## src/rtl/uart_pkg.sv

```systemverilog
// Shared types and helpers for the UART transmit path.
// The optional parity bit is enabled with the UART_TX_PARITY_EN macro.
package uart_pkg;

    localparam int unsigned DefClksPerBit = 868;
    localparam int unsigned DefDataW      = 8;

    typedef enum logic [2:0] {
        StIdle   = 3'd0,
        StStart  = 3'd1,
        StData   = 3'd2,
        StParity = 3'd3,
        StStop   = 3'd4
    } state_t;

    // Ceiling log2 with a floor of one bit, so a terminal count of 1 still has a counter.
    function automatic int unsigned clog2(input int unsigned value);
        int unsigned w;
        w = 1;
        while ((w < 32) && ((64'd1 << w) < 64'(value))) begin
            w++;
        end
        return w;
    endfunction

endpackage

```

## src/rtl/uart_tx_fsm_if.sv

```systemverilog
// Parallel-side handshake and status bundle of the UART transmitter.
interface uart_tx_fsm_if
    import uart_pkg::*;
#(
    parameter int unsigned DATA_W = DefDataW
);
    logic              tx_start;
    logic [DATA_W-1:0] tx_data;
    logic              tx_busy;
    logic              tx_line;
    logic              bit_adv;
    logic              byte_done;

    modport master (
        output tx_start, tx_data,
        input  tx_busy, tx_line, bit_adv, byte_done
    );

    modport slave (
        input  tx_start, tx_data,
        output tx_busy, tx_line, bit_adv, byte_done
    );
endinterface

```

## src/rtl/uart_baud_gen.sv

```systemverilog
// Bit-period timer: counts 0..CLKS_PER_BIT-1 while run is high, holds at zero otherwise.
module uart_baud_gen
    import uart_pkg::*;
#(
    parameter int unsigned CLKS_PER_BIT = DefClksPerBit
) (
    input  logic clk,
    input  logic rst,
    input  logic run,
    output logic tick
);
    localparam int unsigned    CntW = clog2(CLKS_PER_BIT);
    localparam logic [CntW-1:0] Last = CntW'(CLKS_PER_BIT - 1);

    logic [CntW-1:0] cnt_q, cnt_d;
    logic            tick_q, tick_d;

    // tick is a flop set one edge early so it is high exactly while cnt_q sits at Last.
    always_comb begin
        cnt_d = '0;
        if (run && (cnt_q != Last)) begin
            cnt_d = cnt_q + 1'b1;
        end
        tick_d = run && (cnt_d == Last);
    end

    always_ff @(posedge clk or negedge rst) begin
        if (!rst) begin
            cnt_q  <= '0;
            tick_q <= 1'b0;
        end else begin
            cnt_q  <= cnt_d;
            tick_q <= tick_d;
        end
    end

    assign tick = tick_q;

endmodule

```

## src/rtl/uart_tx_fsm.sv

```systemverilog
// UART transmitter: frame FSM and shift register, 8N1 by default, even parity with
// UART_TX_PARITY_EN defined. bit_adv/byte_done feed the downstream event counters.
module uart_tx_fsm
    import uart_pkg::*;
#(
    parameter int unsigned CLKS_PER_BIT = DefClksPerBit,
    parameter int unsigned DATA_W       = DefDataW
) (
    input logic          clk,
    input logic          rst,
    uart_tx_fsm_if.slave bus
);
    localparam int unsigned     IdxW    = clog2(DATA_W);
    localparam logic [IdxW-1:0] LastIdx = IdxW'(DATA_W - 1);

    state_t            state_q, state_d;
    logic [DATA_W-1:0] shift_q, shift_d;
    logic [IdxW-1:0]   idx_q, idx_d;
    logic              line_q, line_d;
    logic              busy_q;
    logic              tick;
`ifdef UART_TX_PARITY_EN
    logic              parity_q, parity_d;
`endif

    uart_baud_gen #(
        .CLKS_PER_BIT(CLKS_PER_BIT)
    ) u_baud (
        .clk (clk),
        .rst (rst),
        .run (state_q != StIdle),
        .tick(tick)
    );

    always_comb begin
        state_d  = state_q;
        shift_d  = shift_q;
        idx_d    = idx_q;
`ifdef UART_TX_PARITY_EN
        parity_d = parity_q;
`endif
        case (state_q)
            StIdle: begin
                if (bus.tx_start) begin
                    shift_d  = bus.tx_data;
`ifdef UART_TX_PARITY_EN
                    parity_d = ^bus.tx_data;
`endif
                    state_d  = StStart;
                end
            end
            StStart: begin
                if (tick) begin
                    idx_d   = '0;
                    state_d = StData;
                end
            end
            StData: begin
                if (tick) begin
                    shift_d = shift_q >> 1;
                    idx_d   = idx_q + 1'b1;
                    if (idx_q == LastIdx) begin
`ifdef UART_TX_PARITY_EN
                        state_d = StParity;
`else
                        state_d = StStop;
`endif
                    end
                end
            end
`ifdef UART_TX_PARITY_EN
            StParity: begin
                if (tick) begin
                    state_d = StStop;
                end
            end
`endif
            StStop: begin
                if (tick) begin
                    state_d = StIdle;
                end
            end
            default: state_d = StIdle;
        endcase

        // Line level is registered from the next state, giving one cycle accept-to-start latency.
        line_d = 1'b1;
        case (state_d)
            StStart: line_d = 1'b0;
            StData:  line_d = shift_d[0];
`ifdef UART_TX_PARITY_EN
            StParity: line_d = parity_q;
`endif
            default: line_d = 1'b1;
        endcase
    end

    always_ff @(posedge clk or negedge rst) begin
        if (!rst) begin
            state_q  <= StIdle;
            shift_q  <= '0;
            idx_q    <= '0;
            line_q   <= 1'b1;
            busy_q   <= 1'b0;
`ifdef UART_TX_PARITY_EN
            parity_q <= 1'b0;
`endif
        end else begin
            state_q  <= state_d;
            shift_q  <= shift_d;
            idx_q    <= idx_d;
            line_q   <= line_d;
            busy_q   <= (state_d != StIdle);
`ifdef UART_TX_PARITY_EN
            parity_q <= parity_d;
`endif
        end
    end

    assign bus.tx_line   = line_q;
    assign bus.tx_busy   = busy_q;
    assign bus.bit_adv   = tick;
    assign bus.byte_done = tick && (state_q == StStop);

endmodule

```

## src/flat_wrapper.sv

```systemverilog
// flat-port wrapper written by rule: the top's interface ports become plain ports
module uart_tx_fsm_flat import uart_pkg::*;
#(
    parameter int unsigned CLKS_PER_BIT = DefClksPerBit,
    parameter int unsigned DATA_W       = DefDataW
)
  (clk, rst, bus_tx_start, bus_tx_data, bus_tx_busy, bus_tx_line, bus_bit_adv, bus_byte_done);
  uart_tx_fsm_if #(.DATA_W(DATA_W)) bus_i ();
  input logic clk;
  input logic rst;
  input wire logic [$bits(bus_i.tx_start)-1:0] bus_tx_start;
  input wire logic [$bits(bus_i.tx_data)-1:0] bus_tx_data;
  output wire logic [$bits(bus_i.tx_busy)-1:0] bus_tx_busy;
  output wire logic [$bits(bus_i.tx_line)-1:0] bus_tx_line;
  output wire logic [$bits(bus_i.bit_adv)-1:0] bus_bit_adv;
  output wire logic [$bits(bus_i.byte_done)-1:0] bus_byte_done;
  assign bus_i.tx_start = bus_tx_start;
  assign bus_i.tx_data = bus_tx_data;
  assign bus_tx_busy = bus_i.tx_busy;
  assign bus_tx_line = bus_i.tx_line;
  assign bus_bit_adv = bus_i.bit_adv;
  assign bus_byte_done = bus_i.byte_done;
  uart_tx_fsm #(.CLKS_PER_BIT(CLKS_PER_BIT), .DATA_W(DATA_W)) u_core (.clk(clk), .rst(rst), .bus(bus_i));
endmodule
```

## config.mk

```make
export PLATFORM = ihp-sg13g2
export DESIGN_NAME = uart_tx_fsm_flat
export DESIGN_NICKNAME = d
export VERILOG_FILES = /design/src/rtl/uart_pkg.sv /design/src/rtl/uart_tx_fsm_if.sv /design/src/rtl/uart_baud_gen.sv /design/src/rtl/uart_tx_fsm.sv /design/src/flat_wrapper.sv
export SDC_FILE = /design/constraint.sdc
export NUM_CORES = 1
export LEC_CHECK = 0
export BUFFER_PORTS_ARGS = -buffer_cell sg13g2_buf_2
export CORE_MARGIN = 22
export CORE_UTILIZATION = 55
export DETAILED_ROUTE_END_ITERATION = 12
export PLACE_DENSITY = 0.79
export SYNTH_ARGS = -nofsm -noshare
export SYNTH_HDL_FRONTEND = slang
export SYNTH_SLANG_ARGS = --single-unit
export TNS_END_PERCENT = 100
```

## constraint.sdc

```tcl
create_clock -name clk -period 1.3 [get_ports clk]
set_clock_uncertainty 0.15 [all_clocks]
set_input_delay 0.13 -clock clk [delete_from_list [all_inputs] [get_ports clk]]
set_output_delay 0.13 -clock clk [all_outputs]
set_load 0.05 [all_outputs]
```

# == After elaboration in Yosys (flattened, before gate mapping) ==
# Cells that the tools add are included.
# word_totals
wordCells,45
ff_bits,27
out_inout_bits,4
# op_classes
reduce_logical,10
n_mux,14
n_addsub,2
n_eq_ne,11
# op_table
op,count
$mux W3,7
$mux W8,2
$pmux W8 S2,1
$pmux W3 S4,1
$add A10 B1 Y10 const B,1
$eq A10 B10 Y1 const B,1
$mux W10,1
$ne A10 B10 Y1 const B,1
$eq A3 B1 Y1 const B,2
$eq A3 B2 Y1 const B,2
$eq A3 B3 Y1 const B,2
$ne A2 B2 Y1 const B,3
$pmux W3 S2,1
$reduce_and A3 Y1,2
$reduce_bool A3 Y1,2
$reduce_bool A2 Y1,2
$add A3 B1 Y3 const B,1
$logic_and A1 B1 Y1,3
$logic_not A3 Y1,1
$pmux W1 S2,1

# == Depth between registers and ports, before layout ==
# logic_depth
word_depth,6
depth_mapped,5
ltp_nobuf,4

# == Modules after synthesis ==
# A second synthesis with hierarchy kept.
# hier_totals
hier_cells,151
area_unflattened_um2,2558.0
# modules_own_cells
module,instances,seq_area_each_um2,area_each_um2,cells_each
uart_tx_fsm,1,783.8,1540.1,94
uart_baud_gen,1,538.9,1017.9,57

# == Worst setup path after synthesis ==
# Ideal clock, no wire load.
# synth_path
kind,reg-to-output
startpoint,"register u_core.u_baud.tick_q, in the netlist u_core.u_baud.tick"
endpoint,output bus_byte_done
setup_slack_ns,-0.078
path_stages_with_launch,3
t_arrival_ns,1.098
cell_sequence,dfrbpq_1 inv_1 nor4_1
# synth_between
elab_chain_cells,1
# synth_rtl
item,line,rtl
from (decl),uart_baud_gen.sv:16,"logic tick_q, tick_d;"
from (signal assigned),uart_baud_gen.sv:33,tick_q <= tick_d;
$logic_and A1 B1 Y1,uart_tx_fsm.sv:123,assign bus.byte_done = tick && (state_q == StStop);
to (decl),flat_wrapper.sv:16,output wire logic [$bits(bus_i.byte_done)-1:0] bus_byte_done;
# No other way between the ends.

# == Final worst setup path ==
# layout_path
startpoint,register u_core.u_baud.cnt_q[0]
endpoint,"register u_core.u_baud.tick_q, in the netlist u_core.u_baud.tick"
# layout_between
elab_chain_cells,5
# layout_rtl
item,line,rtl
from (decl),uart_baud_gen.sv:15,"logic [CntW-1:0] cnt_q, cnt_d;"
from (signal assigned),uart_baud_gen.sv:32,cnt_q <= cnt_d;
branches (longest 2 deep; another with $add A10 B1 Y10),n/a,
$mux W10 *,uart_baud_gen.sv:21,if (run && (cnt_q != Last)) begin
$eq A10 B10 Y1 *,uart_baud_gen.sv:24,tick_d = run && (cnt_d == Last);
$logic_and A1 B1 Y1 *,uart_baud_gen.sv:24,
via u_core.u_baud.tick_d,uart_baud_gen.sv:16,
# Mark *: on every way through the listed nets, which the timed path passes.
# A chain may end at the register's enable or synchronous reset.

==> results.yml <==
outcome:
  status: "completed"
logic_synthesis:
  ys_types: 29
  synth.top_cell.area_share_pct: 54.0
  synth_top_cell_by_area: "dfrbpq_1"
  synth_xor_area_share_pct: 5.33
  syn_inst: 144
  synth.area.top_cells: "dfrbpq_1 (54%), nand2_1 (4.4%), a22oi_1 (4.0%)"
  synth_comb_area_leader: "simple AND/OR/NAND/NOR gates"
  synth_area_sq_um: 2450
  synth_mux_area_share_pct: 1.48
  synth_compound_area_share_pct: 9.68
  yosys_warnings: 1
  syn_nets: 155
  yosys_register_bits: 27
  seq_area_frac_synth_pct: 54.0
  syn_area_per_cell_sq_um: 17.0
  synth_simple_gate_area_share_pct: 24.1
power_and_ir_drop:
  power_mw: 1.95
  ir_worst_vdd_mv: 10.0
  p_per_area_nw_per_um2: 697
  cellLeakagePower_nw: 106
routing:
  wl_um: 3920
  remaining_drc_errors: 0
  via_per_inst: 6.16
  drt-initial-drc-count: 24
  dr.pass1.iters: 4
  antenna_left: 0
  avgRoutedWirePerCell_um: 21.9
  vias: 1102
setup_path:
  critPathRequiredTime_ps: 1230
  arrival_ps: 1110
  start_kind: "register"
  regToRegSetupSlack_ps: 120
  worst_r2r_endpoint: "u_core.u_baud.tick$_DFF_PN0_"
  rr_startpoint: "u_core.u_baud.cnt_q[0]$_DFF_PN0_"
  worst-setup-path-type: "register to register"
  rr_worst_depth: 4
  end_kind: "register"
  path_max_fanout: 6
timing:
  rsz0062_at_grt: "no"
  finalCritPeriodShare_pct: 90.7
  worst_pin_slew_ps: 323
  drv_fanout: 0
  setup_viol: 0
  fmaxAchievable_mhz: 848
  slew_headroom_pct: 87.1
  tns_ps: 0
  slew_violations: 0
  hold_violations: 0
  layout_min_cycle_time_ps: 1180
worst_hold_path:
  holdPathStages: 4
  hp-class: "input port to register"
  hold_end: "u_core.shift_q[0]$_DFF_PN0_"
  hp-start: "bus_tx_start"
grt:
  grt_antenna_before_repair: 0
  grt_pass1_wl_um: 6320
  grt_pass1_vias: 1076
  grt_util_all_layers_pct: 4.62
  grt_max_degree: 9
  gr-total-overflow: 0
clock_network:
  ctsRootBufferMaster: "buf_2"
  cts_resized: 0
  cts.path.max_buffers: 2
  cts_tree: "built"
  cts_setup_buffers: 0
  clock_latency_ps: 200
  cts_sinks: 27
  clk_pin_slew_ps: 80
  cts_buffers: 5
  cts.htree.levels: 2
finish:
  multiInputGateArea_sq_um: 1010
  n_fill_cell: 207
  nets: 191
  syn2layout_area_growth_pct: 14.4
  final_cell_mix: "dfrbpq_1 (27), buf_2 (19), inv_1 (15), nand2_1 (15), nor2_1 (12)"
  n_antenna_cell: 0
  register_area_sq_um: 1320
  drive_gt1_share_pct: 14.0
  final_common_cell: "dfrbpq_1"
placement:
  portBuffers: 14
  gp_congestion: 0.508
  place_hpwl_um: 2960
floorplanning:
  io_pins: 15
  die_x_um: 111
  coreArea_sq_um: 4260
  die_h_um: 111
  initial_core_util_pct: 57.6
  tapCellCount: 0
  rows: 17
  dieArea_sq_um: 12300
flow_run:
  maxCapViolCount: 0
## what timing repair did
action | in CTS | in global routing
hold endpoints to repair | 9 | 0
hold buffers | 9 | 0
endpoints found under the setup margin | 0 | 0
## per-stage QoR
step           util (%)  area (sq um)  std cells  hold WS, ps  setup WS (ps)
3_3_place_gp       61.2          2610        164          127            186
4_1_cts            65.9          2800        179         64.6            115
5_1_grt            65.9          2800        179         73.6           34.9
6_report           65.9          2800        179         78.9            120
3_5_place_dp       61.2          2610        164          130            153
2_1_floorplan         -          2460        144         77.0            112
## how the worst max path moves through the flow
stage,startpoint,to
floorplan,u_core.u_baud.tick$_DFF_PN0_,u_core.bus.tx_line$_DFF_PN1_
global placement,u_core.u_baud.cnt_q[0]$_DFF_PN0_,u_core.u_baud.tick$_DFF_PN0_
detailed placement,u_core.u_baud.cnt_q[0]$_DFF_PN0_,u_core.u_baud.cnt_q[3]$_DFF_PN0_
CTS,u_core.u_baud.cnt_q[0]$_DFF_PN0_,u_core.u_baud.tick$_DFF_PN0_
global route,u_core.u_baud.tick$_DFF_PN0_,u_core.shift_q[7]$_DFFE_PN0P_
finish,u_core.u_baud.cnt_q[0]$_DFF_PN0_,u_core.u_baud.tick$_DFF_PN0_
## cell type report
class	count	share of cell area [%]
Multi-Input combinational cell	99	35.9
Clock buffer	5	1.62
Clock inverter	1	0.194
Timing Repair Buffer	33	12.4
Sequential cell	27	47.2
Inverter	14	2.72
## critical path, stage by stage, from the launching register on
cell and delay, ps:
dfrbpq_1 260, and4_1 270, nand2_1 100, xnor2_1 140, nor4_2 140
## cells in the mapped netlist
cell,instances
and2_1,1
a21oi_1,4
inv_1,14
nor2_1,12
nand4_1,3
xnor2_1,3
or3_1,3
mux2_1,2
buf_4,1
nand3_1,6
and3_1,1
nor4_1,1
buf_2,2
a21o_1,1
nor2_2,2
o21ai_1,10
nand2_2,1
and4_1,1
nor3_1,6
xor2_1,6
nand2_1,15
nor4_2,1
dfrbpq_1,27
nand2b_1,4
nor2b_1,4
a22oi_1,9
nand3b_1,2
nor3_2,1
buf_8,1
## logic make-up (layout without fill, tap and decap cells)
group / count (synthesis) / after routing
simple gates: 64 / 64
compound gates: 24 / 24
mux: 2 / 2
flops: 27 / 27
buf+inv: 18 / 53
xor+xnor: 9 / 9
## report_power, final
part / internal [mW] / switching [mW]
Combinational: 0.132 / 0.122
Sequential: 1.36 / 0.0972
Clock: 0.0798 / 0.160
## registers in the layout (all words and copies together), names as in the netlist
register             count
u_core.shift_q           8
u_core.idx_q             3
u_core.bus.tx_line       1
u_core.u_baud.tick       1
u_core.u_baud.cnt_q     10
u_core.bus.tx_busy       1
u_core.state_q           3
## routing by layer
metal	vias up	wire, um	track usage (%)
Metal1	582	-	-
Metal2	484	2120	11.8
Metal3	36	1670	7.29
Metal4	0	132	0
Metal5	-	0	0
Power figures use the tool's default switching activity.
